--- config.mk ---
export PLATFORM = asap7
export DESIGN_NAME = uart_tx_fifo
export DESIGN_NICKNAME = d
export VERILOG_FILES = /design/src/rtl/tpu_uart_pkg.sv /design/src/rtl/sync_fifo.sv /design/src/rtl/uart_tx_fifo.sv
export SDC_FILE = /design/constraint.sdc
export NUM_CORES = 1
export LEC_CHECK = 0
export BUFFER_PORTS_ARGS = -buffer_cell BUFx2_ASAP7_75t_R
export CORE_ASPECT_RATIO = 1.25
export CORE_MARGIN = 1.5
export CORE_UTILIZATION = 56
export CORNER = WC
export DETAILED_ROUTE_END_ITERATION = 8
export HOLD_SLACK_MARGIN = 12.0
export PLACE_DENSITY_LB_ADDON = 0.3
export SLEW_MARGIN = 25
export SYNTH_ARGS = -nofsm -noshare
export SYNTH_HDL_FRONTEND = slang
export SYNTH_SLANG_ARGS = --single-unit
--- constraint.sdc ---
# times in ps, capacitances in fF
create_clock -name clk -period 519 [get_ports clk]
set_clock_uncertainty 10 [all_clocks]
set_input_delay 51.9 -clock clk [delete_from_list [all_inputs] [get_ports clk]]
set_output_delay 51.9 -clock clk [all_outputs]
set_load 5 [all_outputs]
--- src/rtl/tpu_uart_pkg.sv ---
// Shared definitions for the TPU UART transmit and receive paths.
package tpu_uart_pkg;

    localparam int UART_DATA_BITS = 8;

    typedef enum logic [1:0] {
        IDLE  = 2'd0,
        START = 2'd1,
        DATA  = 2'd2,
        STOP  = 2'd3
    } uart_tx_state_t;

    function automatic int clks_per_bit(input int clk_freq, input int baud);
        return clk_freq / baud;
    endfunction

endpackage

--- src/rtl/sync_fifo.sv ---
// Single-clock first-word fall-through FIFO; rdata is valid whenever empty is low.
module sync_fifo #(
    parameter  int WIDTH = 8,
    parameter  int DEPTH = 16,
    localparam int AW    = (DEPTH > 1) ? $clog2(DEPTH) : 1,
    localparam int CW    = AW + 1
) (
    input  logic             clk,
    input  logic             rst,
    input  logic             push,
    input  logic [WIDTH-1:0] wdata,
    input  logic             pop,
    output logic [WIDTH-1:0] rdata,
    output logic [CW-1:0]    count,
    output logic             full,
    output logic             empty
);

    if (DEPTH < 2 || (DEPTH & (DEPTH - 1)) != 0) begin : g_depth_check
        $error("sync_fifo DEPTH must be a power of two >= 2");
    end

    logic [WIDTH-1:0] mem_q [DEPTH];
    logic [AW-1:0]    wr_ptr_q;
    logic [AW-1:0]    rd_ptr_q;
    logic [CW-1:0]    count_q;
    logic             do_push;
    logic             do_pop;

    assign full    = (count_q == CW'(DEPTH));
    assign empty   = (count_q == '0);
    // Writes are blocked during reset so a held producer byte is not captured.
    assign do_push = push && !full && !rst;
    assign do_pop  = pop && !empty;
    assign rdata   = mem_q[rd_ptr_q];
    assign count   = count_q;

    always_ff @(posedge clk) begin
        if (rst) begin
            wr_ptr_q <= '0;
            rd_ptr_q <= '0;
            count_q  <= '0;
        end else begin
            if (do_push) wr_ptr_q <= wr_ptr_q + 1'b1;
            if (do_pop)  rd_ptr_q <= rd_ptr_q + 1'b1;
            case ({do_push, do_pop})
                2'b10:   count_q <= count_q + 1'b1;
                2'b01:   count_q <= count_q - 1'b1;
                default: ;
            endcase
        end
    end

    always_ff @(posedge clk) begin
        if (do_push) mem_q[wr_ptr_q] <= wdata;
    end

endmodule

--- src/rtl/uart_tx_fifo.sv ---
// Buffered 8N1 UART transmitter: byte FIFO feeding an LSB-first shifter with back-to-back frames.
//  state | meaning
//  IDLE  | line high, waiting for a queued byte
//  START | start bit (0) for one bit period
//  DATA  | data bits LSB-first, bit_idx selects position
//  STOP  | stop bit (1); pops next byte straight into START if available
module uart_tx_fifo
    import tpu_uart_pkg::*;
#(
    parameter  int CLK_FREQ   = 100_000_000,
    parameter  int BAUD       = 115200,
    parameter  int FIFO_DEPTH = 16,
    localparam int CW         = $clog2(FIFO_DEPTH) + 1
) (
    input  logic          clk,
    input  logic          rst,
    input  logic [7:0]    tx_data,
    input  logic          tx_valid,
    output logic          tx_ready,
    output logic          uart_tx,
    output logic          tx_busy,
    output logic [CW-1:0] fifo_count
);

    localparam int CPB = clks_per_bit(CLK_FREQ, BAUD);
    localparam int BW  = (CPB < 2) ? 1 : $clog2(CPB);
    localparam int IW  = $clog2(UART_DATA_BITS);
    localparam logic [BW-1:0] BAUD_LAST = BW'(CPB - 1);
    localparam logic [IW-1:0] BIT_LAST  = IW'(UART_DATA_BITS - 1);

    if (CPB < 2) begin : g_cpb_check
        $error("CLKS_PER_BIT must be at least 2");
    end

    uart_tx_state_t            state_q, state_d;
    logic [BW-1:0]             baud_q, baud_d;
    logic [IW-1:0]             bit_idx_q, bit_idx_d;
    logic [UART_DATA_BITS-1:0] shreg_q, shreg_d;
    logic                      tx_q, tx_d;
    logic                      bit_end;
    logic                      fifo_pop;
    logic [7:0]                fifo_rdata;
    logic                      fifo_full;
    logic                      fifo_empty;

    sync_fifo #(
        .WIDTH (8),
        .DEPTH (FIFO_DEPTH)
    ) u_fifo (
        .clk   (clk),
        .rst   (rst),
        .push  (tx_valid),
        .wdata (tx_data),
        .pop   (fifo_pop),
        .rdata (fifo_rdata),
        .count (fifo_count),
        .full  (fifo_full),
        .empty (fifo_empty)
    );

    assign bit_end = (baud_q == BAUD_LAST);

    // tx_d always carries the level of the bit being entered so the line is flop-driven.
    always_comb begin
        state_d   = state_q;
        baud_d    = baud_q + 1'b1;
        bit_idx_d = bit_idx_q;
        shreg_d   = shreg_q;
        tx_d      = tx_q;
        fifo_pop  = 1'b0;
        case (state_q)
            IDLE: begin
                baud_d = '0;
                tx_d   = 1'b1;
                if (!fifo_empty) begin
                    fifo_pop = 1'b1;
                    shreg_d  = fifo_rdata;
                    state_d  = START;
                    tx_d     = 1'b0;
                end
            end
            START: begin
                if (bit_end) begin
                    baud_d    = '0;
                    bit_idx_d = '0;
                    state_d   = DATA;
                    tx_d      = shreg_q[0];
                end
            end
            DATA: begin
                if (bit_end) begin
                    baud_d = '0;
                    if (bit_idx_q == BIT_LAST) begin
                        state_d = STOP;
                        tx_d    = 1'b1;
                    end else begin
                        bit_idx_d = bit_idx_q + 1'b1;
                        shreg_d   = {1'b0, shreg_q[UART_DATA_BITS-1:1]};
                        tx_d      = shreg_q[1];
                    end
                end
            end
            STOP: begin
                if (bit_end) begin
                    baud_d = '0;
                    if (!fifo_empty) begin
                        fifo_pop = 1'b1;
                        shreg_d  = fifo_rdata;
                        state_d  = START;
                        tx_d     = 1'b0;
                    end else begin
                        state_d = IDLE;
                        tx_d    = 1'b1;
                    end
                end
            end
            default: begin
                state_d = IDLE;
                baud_d  = '0;
                tx_d    = 1'b1;
            end
        endcase
    end

    always_ff @(posedge clk) begin
        if (rst) begin
            state_q   <= IDLE;
            baud_q    <= '0;
            bit_idx_q <= '0;
            shreg_q   <= '0;
            tx_q      <= 1'b1;
        end else begin
            state_q   <= state_d;
            baud_q    <= baud_d;
            bit_idx_q <= bit_idx_d;
            shreg_q   <= shreg_d;
            tx_q      <= tx_d;
        end
    end

    assign uart_tx  = tx_q;
    assign tx_ready = !fifo_full;
    assign tx_busy  = (state_q != IDLE) || !fifo_empty;

endmodule

# Word level (Yosys, flattened, before mapping)
# Memory sizes are Yosys's and may differ from the RTL's. A register that Yosys moved wholly into a read port is not among the register bits.
# Cells that the tools add are included.
# op_classes
shift	0
n_lt_le_gt_ge	0
n_div	0
bitwise_logic	0
n_reduce_logical	18
eq_ne	14
muxes	32
mul	0
n_addsub	6
# op_table
cell	n
8-bit 2-to-1 mux	4
8-bit case mux with 3 select lines	1
10-bit case mux with 2 select lines	1
2-bit != test, second input constant	6
10-bit by 1-bit adder with 10-bit output, second input constant	1
10-bit equality test, second input constant	1
1-bit 2-to-1 mux	10
10-bit 2-to-1 mux	1
2-bit 2-to-1 mux	5
5-bit case mux with 2 select lines	1
3-bit 2-to-1 mux	3
4-bit by 1-bit adder with 4-bit output, second input constant	2
4-bit 2-to-1 mux	2
2-bit case mux with 4 select lines	1
4-bit AND reduction	2
2-bit equality test, second input constant	3
3-bit case mux with 2 select lines	1
2-bit nonzero test	3
5-bit by 1-bit adder with 5-bit output, second input constant	1
5-bit equality test, second input constant	1
5-bit zero test	1
5-bit AND reduction	1
5-bit by 1-bit subtractor with 5-bit output, second input constant	1
2-bit by 1-bit equality test with 1-bit output, second input constant	2
other kinds (11)	15
# word_totals
in_bits	11
ram_bits	128
mem_bits_ro	0
memories	1
register_bits	37
latchBits	0
wordCells	79
out_inout_bits	8
# mem_list
name	depth	width	read_ports	rd_ports_with_merged_regs	wr	line	text
u_fifo.mem_q	16	8	1	1	1	sync_fifo.sv:23	logic [WIDTH-1:0] mem_q [DEPTH];

# Longest topological paths before layout
# Gate-level depths: netlist (run 1).
# depth
ltp_word	7
ltp_mapped	11
ltp_nobuf	10

# Hierarchy
# From an unflattened synthesis (run 1), not the netlist that was laid out.
# hier_totals
hier_cells	971
hier_area_um2	122.282
# modules_own_cells
mod	area_each_um2	cells_each	seq_area_each_um2	instances
sync_fifo	103.328	822	42.282	1
uart_tx_fifo	18.954	149	6.998	1

# Worst setup path before layout (run 1)
# Ideal clock, no wire load.
# synth_path
path_type	reg2reg
start	register u_fifo.count_q[2], in the netlist u_fifo.count[2]
end	register u_fifo.count_q[1], in the netlist u_fifo.count[1]
slack_ps	-63.8
setup_ps	7.9
synth_period_minus_slack_ps	582.8
arrival_time_ps	564.9
stages_incl_launch_ff	12
path_buffers	3
t_required_ps	501.1
path_cell_list	DFFHQNx1 > BUFx6f > AND4x2 > AOI211x1 > BUFx6f > OR3x1 > INVx1 > FAx1 > INVx1 > AO21x1 > OA211x2 > BUFx6f
# synth_between
elab_chain_len	7
word_cells_on_any_way	14
cone_classes	eq/ne (3); mux (4); reduce/logical (7)
# synth_rtl
element	line	text
start, declared	sync_fifo.sv:26	logic [CW-1:0] count_q;
start signal, assigned	sync_fifo.sv:47	2'b10: count_q <= count_q + 1'b1;
start signal, assigned	sync_fifo.sv:48	2'b01: count_q <= count_q - 1'b1;
5-bit zero test	sync_fifo.sv:31	assign empty = (count_q == '0);
1-bit 2-to-1 mux	uart_tx_fifo.sv:75, uart_tx_fifo.sv:106	
1-bit 2-to-1 mux	uart_tx_fifo.sv:104	if (bit_end) begin
1-bit case mux with 2 select lines	uart_tx_fifo.sv:71	case (state_q)
1-bit logical AND	sync_fifo.sv:34	assign do_pop = pop && !empty;
2-bit by 1-bit equality test with 1-bit output or 2-bit equality test (tied branches)	sync_fifo.sv:46	case ({do_push, do_pop})
5-bit case mux with 2 select lines or 2-bit nonzero test (tied branches)	n/a	
# Parallel ways exist; a longest one is shown, timed or not.
# A chain may end at the register's enable or synchronous reset.

# Worst setup path after layout (run 1)
# layout_path
start	register baud_q[6]
end	register u_fifo.count_q[4], in the netlist u_fifo.count[4]
# layout_between
elab_chain_len	6
word_cells_on_any_way	8
cone_classes	eq/ne (3); mux (3); reduce/logical (2)
# layout_rtl
element	line	text
start, declared	uart_tx_fifo.sv:36	logic [BW-1:0] baud_q, baud_d;
start signal, assigned	uart_tx_fifo.sv:134	baud_q <= baud_d;
10-bit equality test *	uart_tx_fifo.sv:61	assign bit_end = (baud_q == BAUD_LAST);
1-bit 2-to-1 mux *	uart_tx_fifo.sv:104	
1-bit case mux with 2 select lines *	uart_tx_fifo.sv:71	
1-bit logical AND *	sync_fifo.sv:34	
2-bit by 1-bit equality test with 1-bit output or 2-bit equality test (tied branches)	sync_fifo.sv:46	
5-bit case mux with 2 select lines or 2-bit nonzero test (tied branches)	n/a	
# Every way passes the cells marked *; elsewhere a longest branch is shown, timed or not.

==> impl_metrics.py, run 1 <==
metrics = {
    "yosys": {
        "syn_area_sq_um": 119,
        "ys_ff_latch": 169,
        "seq_area_frac_synth_pct": 41.5,
        "yosysMostFrequentCell": "DFFHQNx1",
        "synth_top_area_share_pct": 41.5,
        "synthFlopType": "DFFHQNx1",
        "yosys_warnings": 1,
        "syn_avg_cell_area_sq_um": 0.127,
        "ys_top_cells_by_count": "DFFHQNx1 (169), AO21x1 (155), NOR2x1 (117), NAND2x1 (74), INVx1 (69)",
        "synth-async-reset-ratio_pct": 0,
        "synthCells": 933,
        "yosys.area.top_type": "DFFHQNx1",
        "synthTopCellsByArea": "DFFHQNx1 (42%), AO21x1 (11%), NOR2x1 (8.6%), NAND2x1 (5.5%), OA211x2 (4.2%)",
        "syn_nets": 945,
        "synth_cell_types": 42,
    },
    "pwr": {
        "p_leak_nw": 1610,
        "power_density_mw_per_mm2": 8980,
        "finalPower_mw": 1.15,
        "ir_drop_uv": 2780,
    },
    "timing": {
        "slew_viol_final": 0,
        "hold_ws_ps": 18.7,
        "worst_pin_slew_ps": 193,
        "min_period_ps": 497,
        "max_freq_mhz": 2010,
        "slew_headroom_pct": 39.7,
        "hold_viol": 0,
        "fin_crit_sh_pct": 95.7,
        "tns_ps": 0,
        "grt_setup_unrepaired": "no",
        "setup_violations": 0,
    },
    "detailed_routing": {
        "drc": 0,
        "viasPerCell": 7.10,
        "finalWirelength_microns": 2190,
        "drt_iter0_markers": 196,
        "vias": 7752,
        "firstDrtPassIters": 3,
        "postRouteAntennaNets": 0,
        "wl_per_cell_microns": 2.01,
    },
    "clock_network": {
        "clock_latency_ps": 127,
        "clock_sinks": 169,
        "htreeDepth": 4,
        "cts_tree": "done",
        "clk_path_buf_depth": 2,
        "clk_transition_reported_paths_ps": 26,
        "root_buffer": "BUFx4",
        "cts_buffers": 17,
    },
    "layout": {
        "fillCellCount": 1065,
        "finalNetCount": 973,
        "seq_area_sq_um": 49.3,
        "drive_gt1_share_pct": 28.1,
        "area_growth_pct": 8.26,
        "insertedDiodeCount": 0,
        "multi_input_area_sq_um": 60.1,
    },
    "placement": {
        "io_buffer_count": 18,
        "gp_congestion": 0.584,
        "post-dp-hpwl_microns": 1440,
    },
    "grt": {
        "grt_max_degree": 40,
        "grt_pass1_vias": 7052,
        "grt_use_total_pct": 8.74,
        "grt.overflow.total": 0,
        "grt_first_pass_wirelength_microns": 3490,
    },
    "floorplanning": {
        "die-area_sq_um": 309,
        "die_w_microns": 16.0,
        "io_pins": 19,
        "core_region_area_sq_um": 206,
        "rows": 59,
        "initial_core_util_pct": 57.5,
        "dieHeight_microns": 19.3,
    },
    "job": {
        "cap_viol_max_count": 0,
    },
    "worst_setup_path": {
        "cp-start-kind": "register",
        "crit_fanout": 3,
        "worstPathArrival_ps": 591,
        "path_class": "reg -> reg",
        "end_kind": "register",
        "cp_data_required_time_ps": 613,
    },
    "worst_hold_path": {
        "hold_class": "in -> reg",
    },
    "outcome": {
        "status": "completed",
    },
}
-- path summary, 6_finish.rpt --
path              slack, ps  depth (start not counted)                      start                             to
setup / recovery         22                         10       baud_q[6]$_SDFF_PP0_   u_fifo.count[4]$_SDFFE_PP0P_
hold / removal           19                          3                 tx_data[2]  u_fifo.mem_q[12][2]$_DFFE_PP_
hold reg to reg          68                          1  bit_idx_q[2]$_SDFFE_PP0P_      bit_idx_q[2]$_SDFFE_PP0P_
setup reg to reg         22                         10       baud_q[6]$_SDFF_PP0_   u_fifo.count[4]$_SDFFE_PP0P_
-- state kept, by name, indices dropped and copies added (netlist names), named ones only --
| register | flops |
|---|---|
| state_q | 2 |
| u_fifo.count | 5 |
| u_fifo.rd_ptr_q | 4 |
| baud_q | 10 |
| u_fifo.mem_q | 128 |
| uart_tx | 1 |
| u_fifo.wr_ptr_q | 4 |
| shreg_q | 8 |
| bit_idx_q | 3 |
-- kinds of logic (layout without fill, tap and decap cells) --
family	Yosys count	after routing	share of synthesized area (%)
simple gates	347	347	26.8
compound gates	264	264	22.4
xor+xnor	8	8	1.08
flops	169	169	41.5
buf+inv	144	185	7.96
fa+ha+maj	1	1	0.172
-- per-layer routing --
metal  GRT usage, %  wire length (microns)  up-vias
M7                0                      0        -
M6                0                      0        0
M5             2.11                     33        0
M4             1.79                    160       29
M3             19.3                   1180      318
M2             18.9                    825     4212
M1                -                      -     3193
-- worst max-delay path: stages, from the launching register on --
cell      delay [ps]
DFFHQNx1          89
OR4x1             70
NOR3x1            32
AOI21x1           29
OR3x1             55
INVx1             25
FAx1              41
INVx1             28
OA21x2            38
AO22x1            32
AO21x1            28
-- through the flow --
stage	cell area [sq um]	worst slack (ps)	instances	util [%]
floorplan	119	-63.7	933	-
global placement	120	29.0	1031	58.1
detailed placement	120	25.3	1031	58.1
CTS	128	1.57	1082	61.8
global route	128	6.75	1092	62.2
finish	128	22.4	1092	62.2
-- placed cells by master, fill, tap and decap left out, types with 3 or more instances in the layout --
| cell | Yosys | layout |
|---|---|---|
| AND4x2 | 9 | 9 |
| AOI22x1 | 10 | 10 |
| INVx1 | 69 | 69 |
| XNOR2x2 | 4 | 4 |
| AND5x2 | 3 | 4 |
| AO21x2 | 4 | 4 |
| NOR2x1 | 117 | 117 |
| AND2x2 | 53 | 53 |
| OR3x1 | 31 | 31 |
| NAND2x1 | 74 | 74 |
| AND4x1 | 9 | 9 |
| BUFx2 | 49 | 71 |
| AO21x1 | 155 | 155 |
| AO32x1 | 4 | 4 |
| BUFx10 | 0 | 19 |
| AND3x1 | 31 | 31 |
| OR4x1 | 6 | 6 |
| OA211x2 | 43 | 43 |
| AOI21x1 | 4 | 4 |
| OAI21x1 | 10 | 10 |
| OR2x2 | 6 | 6 |
| OA21x2 | 26 | 26 |
| XOR2x2 | 4 | 4 |
| DFFHQNx1 | 169 | 168 |
| BUFx3 | 15 | 12 |
| INVx3 | 0 | 3 |
-- power by group --
part	internal [mW]	leakage [nW]	switching (mW)	total (mW)
clock network	0.167	118	0.119	0.286
logic	0.216	962	0.217	0.434
registers	0.396	525	0.0370	0.433
total	0.778	1610	0.373	1.15
-- timing repair --
item / in CTS / in global routing
endpoints found under the setup margin: 0 / 2
setup buffers: 0 / 6
hold buffers: 19 / 5
resized for setup: 0 / 2
hold endpoints to repair: 132 / 17
-- area by class of cell --
type | instances | area share (%)
Multi-Input combinational cell | 620 | 46.8
Sequential cell | 169 | 38.4
Timing Repair Buffer | 83 | 4.90
Clock buffer | 24 | 3.93
Tap cell | 118 | 2.68
Inverter | 70 | 2.40
Clock inverter | 8 | 0.920
Power figures use the tool's default switching activity.
==> run 2: changes to the inputs <==
--- a/config.mk
+++ b/config.mk
@@ -12,6 +12,7 @@
 export CORNER = WC
 export DETAILED_ROUTE_END_ITERATION = 8
 export HOLD_SLACK_MARGIN = 12.0
+export MAX_ROUTING_LAYER = M5
 export PLACE_DENSITY_LB_ADDON = 0.3
 export SLEW_MARGIN = 25
 export SYNTH_ARGS = -nofsm -noshare
==> run 2 against run 1 <==
Effect of this change:
- core utilization is 0.66 points higher
- first-iteration DRC count down 2.6%
- cell count hardly changed
- fmax shrank 1.8%
- sequential share of layout area shrank 0.41 points
- critical path depth is 1 higher
- register-to-register slack got worse by 9 ps
- via count about the same
- routed wire length down 1.3%
- worst hold slack got worse by 3.6 ps
==> impl_metrics.py, run 2 (synthesized netlist as in run 1, its figures left out) <==
metrics = {
    "clock_network": {
        "cts_tree": "done",
        "clk_path_buf_depth": 2,
        "clk_transition_reported_paths_ps": 27,
        "htreeDepth": 4,
        "cts_buffers": 17,
        "root_buffer": "BUFx4",
        "clock_sinks": 169,
        "clock_latency_ps": 127,
    },
    "detailed_routing": {
        "drt_iter0_markers": 191,
        "firstDrtPassIters": 3,
        "finalWirelength_microns": 2170,
        "viasPerCell": 7.09,
        "vias": 7748,
        "drc": 0,
        "wl_per_cell_microns": 1.98,
        "postRouteAntennaNets": 0,
        "wl_m2_microns": 859,
        "dr_wl_m3_microns": 1150,
        "route.m4.wl_microns": 128,
    },
    "floorplanning": {
        "die_w_microns": 16.0,
        "core_region_area_sq_um": 206,
        "dieHeight_microns": 19.3,
        "rows": 59,
        "io_pins": 19,
        "initial_core_util_pct": 57.5,
        "die-area_sq_um": 309,
    },
    "worst_hold_path": {
        "hold_class": "in -> reg",
        "hp-start": "tx_data[6]",
    },
    "pwr": {
        "ir_drop_uv": 3280,
        "switchingPower_mw": 0.374,
        "pwr-share-clk_pct": 27.4,
        "p_int_mw": 0.823,
        "swShare_pct": 31.2,
        "p_comb_share_pct": 36.5,
        "p_leak_nw": 1640,
        "power_density_mw_per_mm2": 9240,
        "sequentialPowerShare_pct": 36.1,
    },
    "worst_setup_path": {
        "critPathLaunch": "baud_q[6]$_SDFF_PP0_",
        "cp_data_required_time_ps": 611,
        "reg2reg_from": "baud_q[6]$_SDFF_PP0_",
        "worstPathArrival_ps": 598,
        "crit_fanout": 3,
        "path_class": "reg -> reg",
        "end_kind": "register",
        "cp-start-kind": "register",
    },
    "outcome": {
        "status": "completed",
    },
    "layout": {
        "layout_commonest_cell": "DFFHQNx1",
        "final_cell_mix": "DFFHQNx1 (168), AO21x1 (155), NOR2x1 (117), NAND2x1 (74), BUFx2 (72)",
        "multi_input_area_sq_um": 60.1,
        "drive_gt1_share_pct": 28.4,
        "seq_area_sq_um": 49.3,
        "finalNetCount": 974,
        "largest_register_ffs": 128,
        "fin_cells": 1093,
        "fillCellCount": 1045,
        "insertedDiodeCount": 0,
        "reg.largest.list": "u_fifo.mem_q: 128 flops, baud_q: 10 flops, shreg_q: 8 flops",
        "top_register": "u_fifo.mem_q",
        "area_growth_pct": 9.41,
    },
    "timing": {
        "hold_viol": 0,
        "fin_crit_sh_pct": 97.4,
        "worst_pin_slew_ps": 188,
        "setup_violations": 0,
        "slew_headroom_pct": 41.3,
        "grt_setup_unrepaired": "yes",
        "max_freq_mhz": 1980,
        "tns_ps": 0,
        "min_period_ps": 506,
        "slew_viol_final": 0,
    },
    "grt": {
        "grt_first_pass_wirelength_microns": 3450,
        "grt_use_total_pct": 11.2,
        "grt.overflow.total": 0,
        "grt_max_degree": 40,
        "grt_pass1_vias": 6986,
    },
    "job": {
        "cap_viol_max_count": 0,
    },
    "placement": {
        "place_inst": 1031,
        "io_buffer_count": 18,
        "gp_congestion": 0.629,
        "post-dp-hpwl_microns": 1430,
    },
}
[run 2: cell types whose count changed in the layout (fill, tap and decap cells not counted)]
cell,delta
INVx6,-1
BUFx2,+1
BUFx4f,-1
INVx5,-1
BUFx24,+3
CKINVDCx5p33,+1
INVx3,-2
BUFx5,+1
INVx2,+2
INVx1,-2
[run 2: cell type report]
| class | instances | share of cell area (%) |
|---|---|---|
| clock inverters | 5 | 0.876 |
| clock buffers | 27 | 4.86 |
| inverters | 70 | 2.39 |
| well taps | 118 | 2.65 |
| flip-flops and latches | 169 | 38.0 |
| multi-input cells | 620 | 46.3 |
| repair buffers | 84 | 4.94 |
[run 2: per-layer routing]
metal  part of all wire (%)  up-vias  track usage, %
M1                        -     3195               -
M2                       40     4247            19.0
M3                       53      270            18.9
M4                      5.9       36            1.57
M5                      1.3        0            1.79
M6                        0        0               -
M7                        0        -               -
[run 2: what timing repair did]
item | CTS | global route
hold endpoints to repair | 132 | 13
setup buffers | 0 | 12
setup endpoints to repair | 0 | 2
hold buffers | 15 | 4
gates resized for setup | 0 | 6
[run 2: critical path: stages, from the launching register on]
cell and delay, ps:
DFFHQNx1 83, OR4x1 68, NOR3x1 33, AOI21x1 27, OR3x1 56, INVx2 18, FAx1 38, INVx1 29
BUFx3 30, OA21x2 33, AO22x1 32, AO21x1 27
[run 2: power groups by stage]
stage               clock, mW  sequential, mW  combinational [mW]
global route            0.339           0.436               0.459
global placement            0           0.444               0.422
detailed placement          0           0.443               0.425
finish                  0.328           0.433               0.438
CTS                     0.330           0.433               0.429
floorplan                   0           0.438               0.388
[run 2: path summary, 6_finish.rpt]
| kind | slack [ps] | end | cells after the start |
|---|---|---|---|
| worst max register to register | 13 | u_fifo.count[4]$_SDFFE_PP0P_ | 11 |
| worst min register to register | 68 | bit_idx_q[2]$_SDFFE_PP0P_ | 1 |
| worst max-delay path | 13 | u_fifo.count[4]$_SDFFE_PP0P_ | 11 |
| worst min-delay path | 15 | u_fifo.mem_q[4][6]$_DFFE_PP_ | 3 |
[run 2: through the flow]
| stage | power (mW) | setup WS, ps | util, % | instance area (sq um) | hold WS, ps |
|---|---|---|---|---|---|
| 6_report | 1.20 | 13.5 | 62.9 | 130 | 15.2 |
| 5_1_grt | 1.23 | -3.68 | 62.9 | 130 | 12.1 |
| 4_1_cts | 1.19 | 0.886 | 62.2 | 128 | 12.3 |
| 3_5_place_dp | 0.868 | 27.8 | 58.1 | 120 | 69.3 |
| 3_3_place_gp | 0.866 | 30.1 | 58.1 | 120 | 68.9 |
| 2_1_floorplan | 0.826 | -63.7 | - | 119 | 54.6 |
==> run 3: changes to the inputs <==
--- a/config.mk
+++ b/config.mk
@@ -14,6 +14,7 @@
 export HOLD_SLACK_MARGIN = 12.0
 export MAX_ROUTING_LAYER = M5
 export PLACE_DENSITY_LB_ADDON = 0.3
+export RECOVER_POWER = 100
 export SLEW_MARGIN = 25
 export SYNTH_ARGS = -nofsm -noshare
 export SYNTH_HDL_FRONTEND = slang
==> run 3 against run 2 <==
Effect of this change:
- clock power about the same
- flip-flop and latch count unchanged
- die area unchanged
- fmax decreased by 0.44%
- register-to-register slack worse by 2 ps
- sequential share of layout area increased by 0.15 points
- critical path depth unchanged
- cell count did not move
- non-clock buffer count unchanged
- cell area shrank 0.38%
- critical endpoint unchanged
- largest cell class unchanged
==> impl_metrics.py, run 3 (synthesized netlist as in run 1, its figures left out) <==
metrics = {
    "pwr": {
        "power_density_mw_per_mm2": 9270,
        "ir_drop_uv": 3280,
        "p_leak_nw": 1620,
    },
    "clock_network": {
        "cts_buffers": 17,
        "clock_latency_ps": 127,
        "root_buffer": "BUFx4",
        "htreeDepth": 4,
        "clock_sinks": 169,
        "clk_transition_reported_paths_ps": 28,
        "cts_tree": "done",
        "clk_path_buf_depth": 2,
    },
    "worst_setup_path": {
        "cp_data_required_time_ps": 611,
        "path_cells": "OR4x1 -> NOR3x1 -> AOI21x1 -> OR3x1 -> INVx2 -> FAx1 -> INVx1 -> BUFx3 -> OA21x2 -> AO22x1 -> AO21x1",
        "end_kind": "register",
        "crit_fanout": 3,
        "worst-path-buf-inv": 3,
        "cpPeakStageDelay_ps": 83,
        "cp-start-kind": "register",
        "path_delay_family": "simple AND/OR/NAND/NOR gates",
        "path_class": "reg -> reg",
        "worstPathArrival_ps": 600,
        "cp_slowest_cell": "DFFHQNx1",
    },
    "layout": {
        "top_register": "u_fifo.mem_q",
        "final_cell_mix": "DFFHQNx1 (168), AO21x1 (155), NOR2x1 (117), BUFx2 (77), NAND2x1 (74)",
        "insertedDiodeCount": 0,
        "area_growth_pct": 9.00,
        "reg.largest.list": "u_fifo.mem_q: 128 flops, baud_q: 10 flops, shreg_q: 8 flops",
        "largest_register_ffs": 128,
        "fillCellCount": 1054,
        "final_core_util_pct": 62.6,
        "finalNetCount": 974,
        "drive_gt1_share_pct": 27.7,
        "layout_commonest_cell": "DFFHQNx1",
        "fin_cells": 1093,
    },
    "placement": {
        "gp_congestion": 0.629,
        "io_buffer_count": 18,
        "place_inst": 1031,
        "post-dp-hpwl_microns": 1430,
    },
    "detailed_routing": {
        "firstDrtPassIters": 6,
        "finalWirelength_microns": 2170,
        "drt_iter0_markers": 202,
        "wl_per_cell_microns": 1.99,
        "postRouteAntennaNets": 0,
        "drc": 0,
        "viasPerCell": 7.09,
        "vias": 7747,
    },
    "job": {
        "cap_viol_max_count": 0,
    },
    "timing": {
        "slew_headroom_pct": 27.8,
        "fin_crit_sh_pct": 97.8,
        "max_freq_mhz": 1970,
        "min_period_ps": 508,
        "slew_viol_final": 0,
        "setup_violations": 0,
        "worst_pin_slew_ps": 231,
        "grt_setup_unrepaired": "yes",
        "hold_viol": 0,
    },
    "grt": {
        "grt_max_degree": 40,
        "grt.overflow.total": 0,
        "grt_first_pass_wirelength_microns": 3450,
        "grt_use_total_pct": 11.2,
        "grt_pass1_vias": 6986,
    },
    "floorplanning": {
        "io_pins": 19,
        "rows": 59,
        "core_region_area_sq_um": 206,
        "initial_core_util_pct": 57.5,
        "die_w_microns": 16.0,
        "dieHeight_microns": 19.3,
        "die-area_sq_um": 309,
    },
    "outcome": {
        "status": "completed",
    },
    "worst_hold_path": {
        "hold_class": "in -> reg",
    },
}
[run 3: cell types whose count changed in the layout (fill, tap and decap cells not counted)]
cell,before,now
AND5x2,4,2
BUFx2,72,77
AND4x1,9,14
AND4x2,9,4
AND5x1,2,4
BUFx3,12,7
[run 3: report_power, final]
part | total (mW) | switching, mW | internal, mW
combinational | 0.437 | 0.218 | 0.219
clock | 0.328 | 0.119 | 0.209
sequential | 0.433 | 0.0367 | 0.396
[run 3: per-stage QoR]
step | worst slack, ps | setup TNS, ps | area (sq um) | hold slack, ps | total power [mW]
floorplan | -63.7 | -137 | 119 | 54.6 | 0.826
detailed placement | 27.8 | 0 | 120 | 69.3 | 0.868
CTS | 0.886 | 0 | 128 | 12.3 | 1.19
finish | 11.2 | 0 | 129 | 15.1 | 1.20
global route | -3.68 | -3.68 | 129 | 12.1 | 1.23
global placement | 30.1 | 0 | 120 | 68.9 | 0.866
[run 3: path summary, 6_finish.rpt]
kind	start	to	slack (ps)	cells after the start
worst max-delay path	baud_q[6]$_SDFF_PP0_	u_fifo.count[4]$_SDFFE_PP0P_	11	11
worst min-delay path	tx_data[6]	u_fifo.mem_q[4][6]$_DFFE_PP_	15	3
worst max register to register	baud_q[6]$_SDFF_PP0_	u_fifo.count[4]$_SDFFE_PP0P_	11	11
worst min register to register	bit_idx_q[2]$_SDFFE_PP0P_	bit_idx_q[2]$_SDFFE_PP0P_	68	1
[run 3: what timing repair did]
item / CTS / global route
hold buffers: 15 / 4
gates resized for setup: 0 / 6
setup buffers: 0 / 12
setup endpoints to repair: 0 / 2
endpoints found under the hold margin: 132 / 13
[run 3: cell type report]
class	instances	area [sq um]	area share [%]
Multi-Input combinational cell	620	59.6	46.1
Clock inverter	5	1.14	0.880
Clock buffer	27	6.31	4.88
Sequential cell	169	49.3	38.1
Tap cell	118	3.44	2.66
Timing Repair Buffer	84	6.34	4.91
Inverter	70	3.11	2.40
[run 3: routing by layer]
layer	vias up	global-route usage, %	part of all wire, %	wire (microns)
M7	-	-	0	0
M6	0	-	0	0
M5	0	1.79	1.2	27
M4	31	1.57	6.4	138
M3	289	18.9	53	1150
M2	4232	19.0	39	854
M1	3195	-	-	-
[run 3: worst min-delay path, delay by kind of cell]
kind	cells	cell delay, ps
buf+inv	2	75
compound gates	1	44
